### src/rtl/uart_cmd_framer_pkg.sv
// Shared state encodings and size helpers for the UART command framer.
package uart_cmd_framer_pkg;
  typedef enum logic [1:0] {RX_WAIT = 2'd0, RX_ACK = 2'd1, RX_FULL = 2'd2} rx_state_t;
  typedef enum logic [1:0] {TX_IDLE = 2'd0, TX_HDR = 2'd1, TX_BYTE = 2'd2} tx_state_t;

  function automatic int pkt_bytes(input int op_bytes, input int n_ops);
    return 1 + n_ops * op_bytes;
  endfunction

  // Bits needed to hold values 0..n-1 (never less than 1).
  function automatic int cnt_w(input int n);
    return (n > 1) ? $clog2(n) : 1;
  endfunction
endpackage

### src/rtl/uart_cmd_framer_tx.sv
// Result serialiser: latches a result (plus optional cmd header) and streams it MSB first.
module uart_cmd_framer_tx
  import uart_cmd_framer_pkg::*;
#(
  parameter int RES_BYTES = 4,
  parameter int RESP_HDR  = 0
) (
  input  logic                   CLK,
  input  logic                   RESETn,
  input  logic [RES_BYTES*8-1:0] i_res_data,
  input  logic                   i_res_valid,
  output logic                   o_res_ready,
  input  logic [7:0]             i_cmd,
  output logic [7:0]             o_tx,
  output logic                   o_tx_valid,
  input  logic                   i_tx_ready
);
  localparam int TXB = RES_BYTES + RESP_HDR;
  localparam int TXW = 8 * TXB;
  localparam int BW  = cnt_w(TXB + 1);

  tx_state_t       r_st;
  logic [TXW-1:0]  r_sh;
  logic [BW-1:0]   r_left;
  logic            r_res_ready;
  logic            r_tx_valid;

  assign o_tx        = r_sh[TXW-1 -: 8];
  assign o_tx_valid  = r_tx_valid;
  assign o_res_ready = r_res_ready;

  always_ff @(posedge CLK or negedge RESETn) begin
    if (!RESETn) begin
      r_st        <= TX_IDLE;
      r_sh        <= '0;
      r_left      <= '0;
      r_res_ready <= 1'b1;
      r_tx_valid  <= 1'b0;
    end else begin
      case (r_st)
        TX_IDLE: if (i_res_valid) begin
          // Cast drops the cmd byte when no header is configured.
          r_sh        <= TXW'({i_cmd, i_res_data});
          r_left      <= BW'(TXB);
          r_res_ready <= 1'b0;
          r_tx_valid  <= 1'b1;
          r_st        <= (RESP_HDR != 0) ? TX_HDR : TX_BYTE;
        end
        TX_HDR, TX_BYTE: if (i_tx_ready) begin
          r_sh   <= r_sh << 8;
          r_left <= r_left - 1'b1;
          r_st   <= TX_BYTE;
          if (r_left == BW'(1)) begin
            r_tx_valid  <= 1'b0;
            r_res_ready <= 1'b1;
            r_st        <= TX_IDLE;
          end
        end
        default: r_st <= TX_IDLE;
      endcase
    end
  end
endmodule

### src/rtl/uart_cmd_framer.sv
// Command framer: assembles cmd+operand packets from a 4-phase RX byte link and
// hands results to the TX serialiser; stalled partial packets are dropped on timeout.
module uart_cmd_framer
  import uart_cmd_framer_pkg::*;
#(
  parameter int OP_BYTES    = 4,
  parameter int N_OPS       = 2,
  parameter int RES_BYTES   = 4,
  parameter int RESP_HDR    = 0,
  parameter int TIMEOUT_CYC = 100000
) (
  input  logic                        CLK,
  input  logic                        RESETn,
  input  logic [7:0]                  UART_RX,
  input  logic                        UART_RX_valid,
  output logic                        UART_RX_ack,
  output logic [7:0]                  PKT_CMD,
  output logic [N_OPS*OP_BYTES*8-1:0] PKT_OPS,
  output logic                        PKT_valid,
  input  logic                        PKT_ready,
  input  logic [RES_BYTES*8-1:0]      RES_DATA,
  input  logic                        RES_valid,
  output logic                        RES_ready,
  output logic [7:0]                  UART_TX,
  output logic                        UART_TX_valid,
  input  logic                        UART_TX_ready,
  output logic                        ERR_TIMEOUT
);
  localparam int PKT_BYTES = pkt_bytes(OP_BYTES, N_OPS);
  localparam int CW        = cnt_w(PKT_BYTES + 1);
  localparam int TW        = cnt_w(TIMEOUT_CYC);
  localparam logic [CW-1:0] CNT_FULL = CW'(PKT_BYTES);
  localparam logic [TW-1:0] TLIM     = TW'((TIMEOUT_CYC > 0) ? TIMEOUT_CYC - 1 : 0);

  rx_state_t              r_rx_st;
  logic [CW-1:0]          r_cnt;
  logic [TW-1:0]          r_timer;
  logic [PKT_BYTES*8-1:0] r_pkt;
  logic                   r_ack;
  logic                   r_pkt_valid;
  logic                   r_err;
  logic [7:0]             r_last_cmd;
  logic                   w_tmo_run;
  logic                   w_expire;

  // Timer only runs while waiting on the sender between bytes of a partial packet.
  assign w_tmo_run = (TIMEOUT_CYC != 0) && (r_rx_st == RX_WAIT) && (r_cnt != '0);
  assign w_expire  = w_tmo_run && (r_timer == TLIM);

  assign UART_RX_ack = r_ack;
  assign PKT_CMD     = r_pkt[PKT_BYTES*8-1 -: 8];
  assign PKT_OPS     = r_pkt[N_OPS*OP_BYTES*8-1:0];
  assign PKT_valid   = r_pkt_valid;
  assign ERR_TIMEOUT = r_err;

  always_ff @(posedge CLK or negedge RESETn) begin
    if (!RESETn) begin
      r_rx_st     <= RX_WAIT;
      r_cnt       <= '0;
      r_timer     <= '0;
      r_pkt       <= '0;
      r_ack       <= 1'b0;
      r_pkt_valid <= 1'b0;
      r_err       <= 1'b0;
      r_last_cmd  <= '0;
    end else begin
      r_err <= 1'b0;
      case (r_rx_st)
        RX_WAIT: begin
          // Expiry beats a coincident byte offer; that byte lands as index 0 next cycle.
          if (w_expire) begin
            r_cnt   <= '0;
            r_timer <= '0;
            r_err   <= 1'b1;
          end else if (UART_RX_valid) begin
            for (int i = 0; i < PKT_BYTES; i++)
              if (r_cnt == CW'(i)) r_pkt[8*(PKT_BYTES-1-i) +: 8] <= UART_RX;
            r_ack   <= 1'b1;
            r_timer <= '0;
            r_rx_st <= RX_ACK;
          end else if (w_tmo_run) begin
            r_timer <= r_timer + 1'b1;
          end
        end
        RX_ACK: if (!UART_RX_valid) begin
          r_ack <= 1'b0;
          r_cnt <= r_cnt + 1'b1;
          if (r_cnt + 1'b1 == CNT_FULL) begin
            r_pkt_valid <= 1'b1;
            r_rx_st     <= RX_FULL;
          end else begin
            r_rx_st <= RX_WAIT;
          end
        end
        RX_FULL: if (PKT_ready) begin
          r_pkt_valid <= 1'b0;
          r_cnt       <= '0;
          r_last_cmd  <= r_pkt[PKT_BYTES*8-1 -: 8];
          r_rx_st     <= RX_WAIT;
        end
        default: r_rx_st <= RX_WAIT;
      endcase
    end
  end

  uart_cmd_framer_tx #(.RES_BYTES(RES_BYTES), .RESP_HDR(RESP_HDR)) u_tx (
    .CLK        (CLK),
    .RESETn     (RESETn),
    .i_res_data (RES_DATA),
    .i_res_valid(RES_valid),
    .o_res_ready(RES_ready),
    .i_cmd      (r_last_cmd),
    .o_tx       (UART_TX),
    .o_tx_valid (UART_TX_valid),
    .i_tx_ready (UART_TX_ready)
  );
endmodule

### config.mk
export PLATFORM = ihp-sg13g2
export DESIGN_NAME = uart_cmd_framer
export DESIGN_NICKNAME = d
export VERILOG_FILES = /design/src/rtl/uart_cmd_framer_pkg.sv /design/src/rtl/uart_cmd_framer_tx.sv /design/src/rtl/uart_cmd_framer.sv
export SDC_FILE = /design/constraint.sdc
export NUM_CORES = 1
export LEC_CHECK = 0
export BUFFER_PORTS_ARGS = -buffer_cell sg13g2_buf_2
export CORE_UTILIZATION = 55
export CTS_CLUSTER_DIAMETER = 150
export DETAILED_ROUTE_END_ITERATION = 8
export PLACE_DENSITY = 0.82
export SYNTH_ARGS = -nofsm -noshare
export SYNTH_HDL_FRONTEND = slang
export SYNTH_SLANG_ARGS = --single-unit
export TNS_END_PERCENT = 20
### constraint.sdc
create_clock -name CLK -period 1.9 [get_ports CLK]
set_clock_uncertainty 0.05 [all_clocks]
set_input_delay 0.095 -clock CLK [delete_from_list [all_inputs] [get_ports CLK]]
set_output_delay 0.095 -clock CLK [all_outputs]
set_load 0.02 [all_outputs]
* Word level (Yosys, flattened, before mapping)
Index checks and enable logic that the tools add are counted.
** Storage, ports and cells
- Flip-flop bits (word level) :: 137
- Word-level logic and storage cells :: 118
** Operators by class
- Add/sub/neg operators :: 3
- Equal/unequal tests :: 24
- Muxes and demuxes :: 41
- Bitwise operators :: 1
- Reduce and logical (&&, ||, !) cells :: 29
** Operators by type and width (count)
- $mux 32 :: 2
- $pmux 32 s2 :: 1
- $reduce_and 4->1 :: 14
- $mux 17 :: 3
- $add 17x1->17 const B :: 1
- $eq 17x17->1 const B :: 1
- $eq 4x3->1 const B :: 4
- $mux 2 :: 8
- $ne 2x2->1 const B :: 8
- $mux 1 :: 14
- $mux 4 :: 3
- $pmux 4 s3 :: 1
- $eq 4x2->1 const B :: 2
- $eq 4x4->1 const B :: 2
- $pmux 1 s2 :: 4
- $mux 3 :: 2
- $pmux 2 s3 :: 1
- $pmux 3 s2 :: 1
- $reduce_bool 2->1 :: 3
- $reduce_bool 3->1 :: 2
- $add 4x1->4 const B :: 1
- $eq 2x1->1 const B :: 2
- $eq 2x2->1 const B :: 2
- $eq 4x1->1 const B :: 1
- other kinds (12) :: 15

* Longest topological paths before layout
- Depth in word-level cells :: 5
- Gate-level depth with buffers :: 9

* Cells and area by module
Synthesis repeated with hierarchy kept, for this count alone.
** Unflattened totals
- Cells, all modules :: 572
- Area, all modules :: 11969.6 µm²
** By module, submodules not included
- uart_cmd_framer :: times used 1, cells each 357, area an instance 8340.8 µm², sequential area each 5192.8 µm²
- uart_cmd_framer_tx :: times used 1, cells each 215, area an instance 3628.8 µm², sequential area each 1861.6 µm²

* Least setup slack after synthesis
No wires, ideal clock.
- Kind :: reg2reg
- Start :: register r_cnt[0]
- End :: register r_pkt[0]
- Library setup time :: 0.122 ns
- Arrival :: 1.197 ns
- Setup slack :: 0.531 ns
- Cell stages (with the launch flop) :: 10
- Path buffers :: 4
- Period minus slack after synthesis :: 1.369 ns
- Cell sequence :: dfrbpq_1 > buf_8 > or4_1 > buf_2 > nand2_2 > or4_1 > buf_2 > and4_1 > buf_4 > mux2_1
** On the way
- Longest elaborated chain between the ends :: 5
- Elaborated cells between the ends (all ways) :: 6
- Classes of those cells :: 1 x eq/ne; 1 x bitwise; 4 x reduce/logical
** Ends and longest elaborated chain
- start, declared :: RTL line uart_cmd_framer.sv:36 : logic [CW-1:0] r_cnt;
- start signal, assigned :: RTL line uart_cmd_framer.sv:87 : r_cnt <= r_cnt + 1'b1;
- $reduce_bool 4->1 :: RTL line uart_cmd_framer.sv:47 : assign w_tmo_run = (TIMEOUT_CYC != 0) && (r_rx_st == RX_WAIT) && (r_cnt != '0);
- $logic_and 1x1->1 :: RTL line uart_cmd_framer.sv:47
- $logic_and 1x1->1 :: RTL line uart_cmd_framer.sv:48 : assign w_expire = w_tmo_run && (r_timer == TLIM);
- $not 1->1 (no source line)
- $reduce_and 4->1 (no source line) *
- end signal, assigned :: RTL line uart_cmd_framer.sv:61 : r_pkt <= '0;
- end signal, assigned by index :: RTL line uart_cmd_framer.sv:77 : if (r_cnt == CW'(i)) r_pkt[8*(PKT_BYTES-1-i) +: 8] <= UART_RX;
- end, declared :: RTL line uart_cmd_framer.sv:38 : logic [PKT_BYTES*8-1:0] r_pkt;
Mark *: on every way between the ends. The rest lies on a longest branch, timed or not.
A chain may end at the register's enable or synchronous reset.

* Final worst setup path
- Start :: register r_cnt[2]
- End :: register r_pkt[49]
The elaborated chain is that of the path after synthesis.

==> qor.yml <==
status: "finished with violations"
violations: "fanout limit"
dp_hpwl_mm: 16.4
report.final.slew_viol_count: 0
syn_inst: 551
wl_per_cell_um: 32.1
first_pass_iters: 5
dp_slack_ps: 128
path_class: "flop to flop"
period_minus_slack_ps: 1780
tap_cells: 0
worst_pin_slew_ps: 731
drv_fanout: 1
portBuffers: 130
htreeDepth: 5
overflow: 0
cp.arrival_ps: 1970
cts_tree: "done"
ys_warn_count: 1
die_w_um: 178
grt_start_max_net_pins: 17
start_util: 0.564
drtIter0Drc: 292
cts_buffers: 49
synth-seq-cells: 136
netlist_area_um2: 11200
die_area_um2: 31600
ant_nets: 0
vias: 5174
rsz0062_at_grt: "no"
n_antenna_cell: 0
track_usage: 0.106
clock.fmax_mhz: 562
cap_violations: 0
grt_pass1_wl_mm: 38.3
drive_gt1_frac: 0.242
period_share: 0.937
design.core.area_um2: 19900
clk_latency_ps: 360
setup_tns_ps: 0
drc: 0
synth_fp_nets: 597
clockBufferDepth: 3
io_pins: 131
final-setup-viol-count: 0
maxSlewHeadroom: 0.708
ctsRootBufferMaster: "buf_8"
cp_data_required_time_ps: 2090
path_max_fanout: 8
peakVddDrop_v: 0.00650
layout_setup_ws_ps: 120
die_height_um: 178
rows: 37
hp-class: "input port to flop"
syn_to_final_growth_pct: 29.8
grt_pass1_vias: 5208
antenna_found_initial: 0
clk_pin_slew_worst_paths_ps: 20
synth_area_per_cell_um2: 20.3
end_kind: "flop"
p_per_area_nw_per_um2: 810
hold_viol_final: 0
routed_wl_mm: 25.2
cts_sinks: 136
num-fill-cells: 739
post_drt_via_cell_ratio: 6.59
fin_nets: 825
gp_congestion: 0.469
leakagePower_uw: 0.481
worstSetupStartpointType: "flop"
ys_types: 31
ys_seq_area_frac: 0.595
## metrics by stage
step	power, µW	cells	util	hold slack [ps]	instance area [µm²]
2_1_floorplan	7130	551	-	126	11200
3_3_place_gp	7970	682	0.616	218	12200
3_5_place_dp	8070	682	0.616	224	12200
4_1_cts	11700	784	0.730	30.9	14500
5_1_grt	12200	785	0.731	97.0	14500
6_report	11800	785	0.731	95.1	14500
## path summary, 6_finish.rpt
| path | startpoint | end | slack (ps) | cells after the start |
|---|---|---|---|---|
| max | r_cnt[2]$_DFFE_PN0P_ | r_pkt[49]$_DFFE_PN0P_ | 120 | 5 |
| min | UART_TX_ready | u_tx.r_st[1]$_DFFE_PN0P_ | 100 | 5 |
| max reg2reg | r_cnt[2]$_DFFE_PN0P_ | r_pkt[49]$_DFFE_PN0P_ | 120 | 5 |
| min reg2reg | u_tx.r_sh[20]$_DFFE_PN0P_ | u_tx.r_sh[20]$_DFFE_PN0P_ | 240 | 2 |
| max in group asynchronous | RESETn | u_tx.r_sh[6]$_DFFE_PN0P_ | 840 | 5 |
| min in group asynchronous | RESETn | u_tx.r_sh[24]$_DFFE_PN0P_ | 320 | 2 |
## registers in the layout, indices dropped and copies added, names as in the netlist
signal,cells
r_pkt,72
u_tx.r_sh,32
r_timer,17
r_cnt,4
u_tx.r_left,3
r_rx_st,2
ERR_TIMEOUT,1
PKT_valid,1
UART_RX_ack,1
u_tx.o_res_ready,1
u_tx.o_tx_valid,1
u_tx.r_st,1
## worst max-delay path: stages, from the launching register on
cell and delay [ps]:
dfrbpq_1 250, or4_1 290, nand2_2 90, nor4_2 90, nor3_1 590, mux2_1 290
## area by class of cell
class	count	area [µm²]	share of cell area
multi-input cells	341	3890	0.267
flip-flops and latches	136	6660	0.458
repair buffers	230	2320	0.160
clock inverters	8	43.5	0.00300
inverters	21	114	0.00786
clock buffers	49	1500	0.103
## power by group
group / total [µW] / switching, µW / internal, µW
logic: 2410 / 1330 / 1080
clock network: 3550 / 1050 / 2500
registers: 5810 / 462 / 5350
total: 11800 / 2840 / 8940
## cell usage after synthesis (all sizes together)
cell / n / share of area
or2: 2 / 0.0016
o21ai: 43 / 0.035
nor2b: 27 / 0.022
nand3b: 2 / 0.0023
xor2: 7 / 0.0091
a21oi: 40 / 0.032
or3: 4 / 0.0045
dfrbpq: 136 / 0.59
mux2: 73 / 0.12
nand2b: 6 / 0.0049
nand2: 46 / 0.030
and4: 4 / 0.0052
inv: 21 / 0.010
nand3: 9 / 0.0073
buf: 53 / 0.048
nor4: 7 / 0.011
and3: 1 / 0.0011
a21o: 2 / 0.0023
xnor2: 5 / 0.0065
nand4: 15 / 0.015
nor3: 6 / 0.0049
nor2: 23 / 0.016
a22oi: 10 / 0.0097
and2: 6 / 0.0049
or4: 3 / 0.0039
## cell usage in the layout, fill, tap and decap left out, types with 21 or more instances in the layout
cell type / netlist / layout
a21oi_1: 40 / 40
buf_1: 33 / 52
buf_2: 6 / 132
buf_8: 5 / 33
dfrbpq_1: 136 / 136
dlygate4sd3_1: 0 / 45
inv_1: 21 / 29
mux2_1: 73 / 73
nand2_1: 45 / 45
nor2_1: 21 / 21
nor2b_1: 27 / 27
o21ai_1: 43 / 43
## what timing repair did
action                                  4_1_cts  5_1_grt
gates resized for setup                       0        1
endpoints found under the setup margin        0        5
hold endpoints to repair                     56        0
setup buffers                                 0        1
hold buffers                                 45        0
## layer usage
metal	vias to the layer above	GRT usage	routed length, µm
Metal5	-	0	18
Metal4	5	0.00503	1420
Metal3	204	0.149	9940
Metal2	2496	0.286	13800
Metal1	2469	-	-
## cell families after synthesis
group,after synthesis,share of synthesized area
flops,136,0.595
mux,73,0.118
simple gates,161,0.133
xor+xnor,12,0.0156
compound gates,95,0.0792
buf+inv,74,0.0587
No activity file was read; power rests on OpenSTA's default activity.
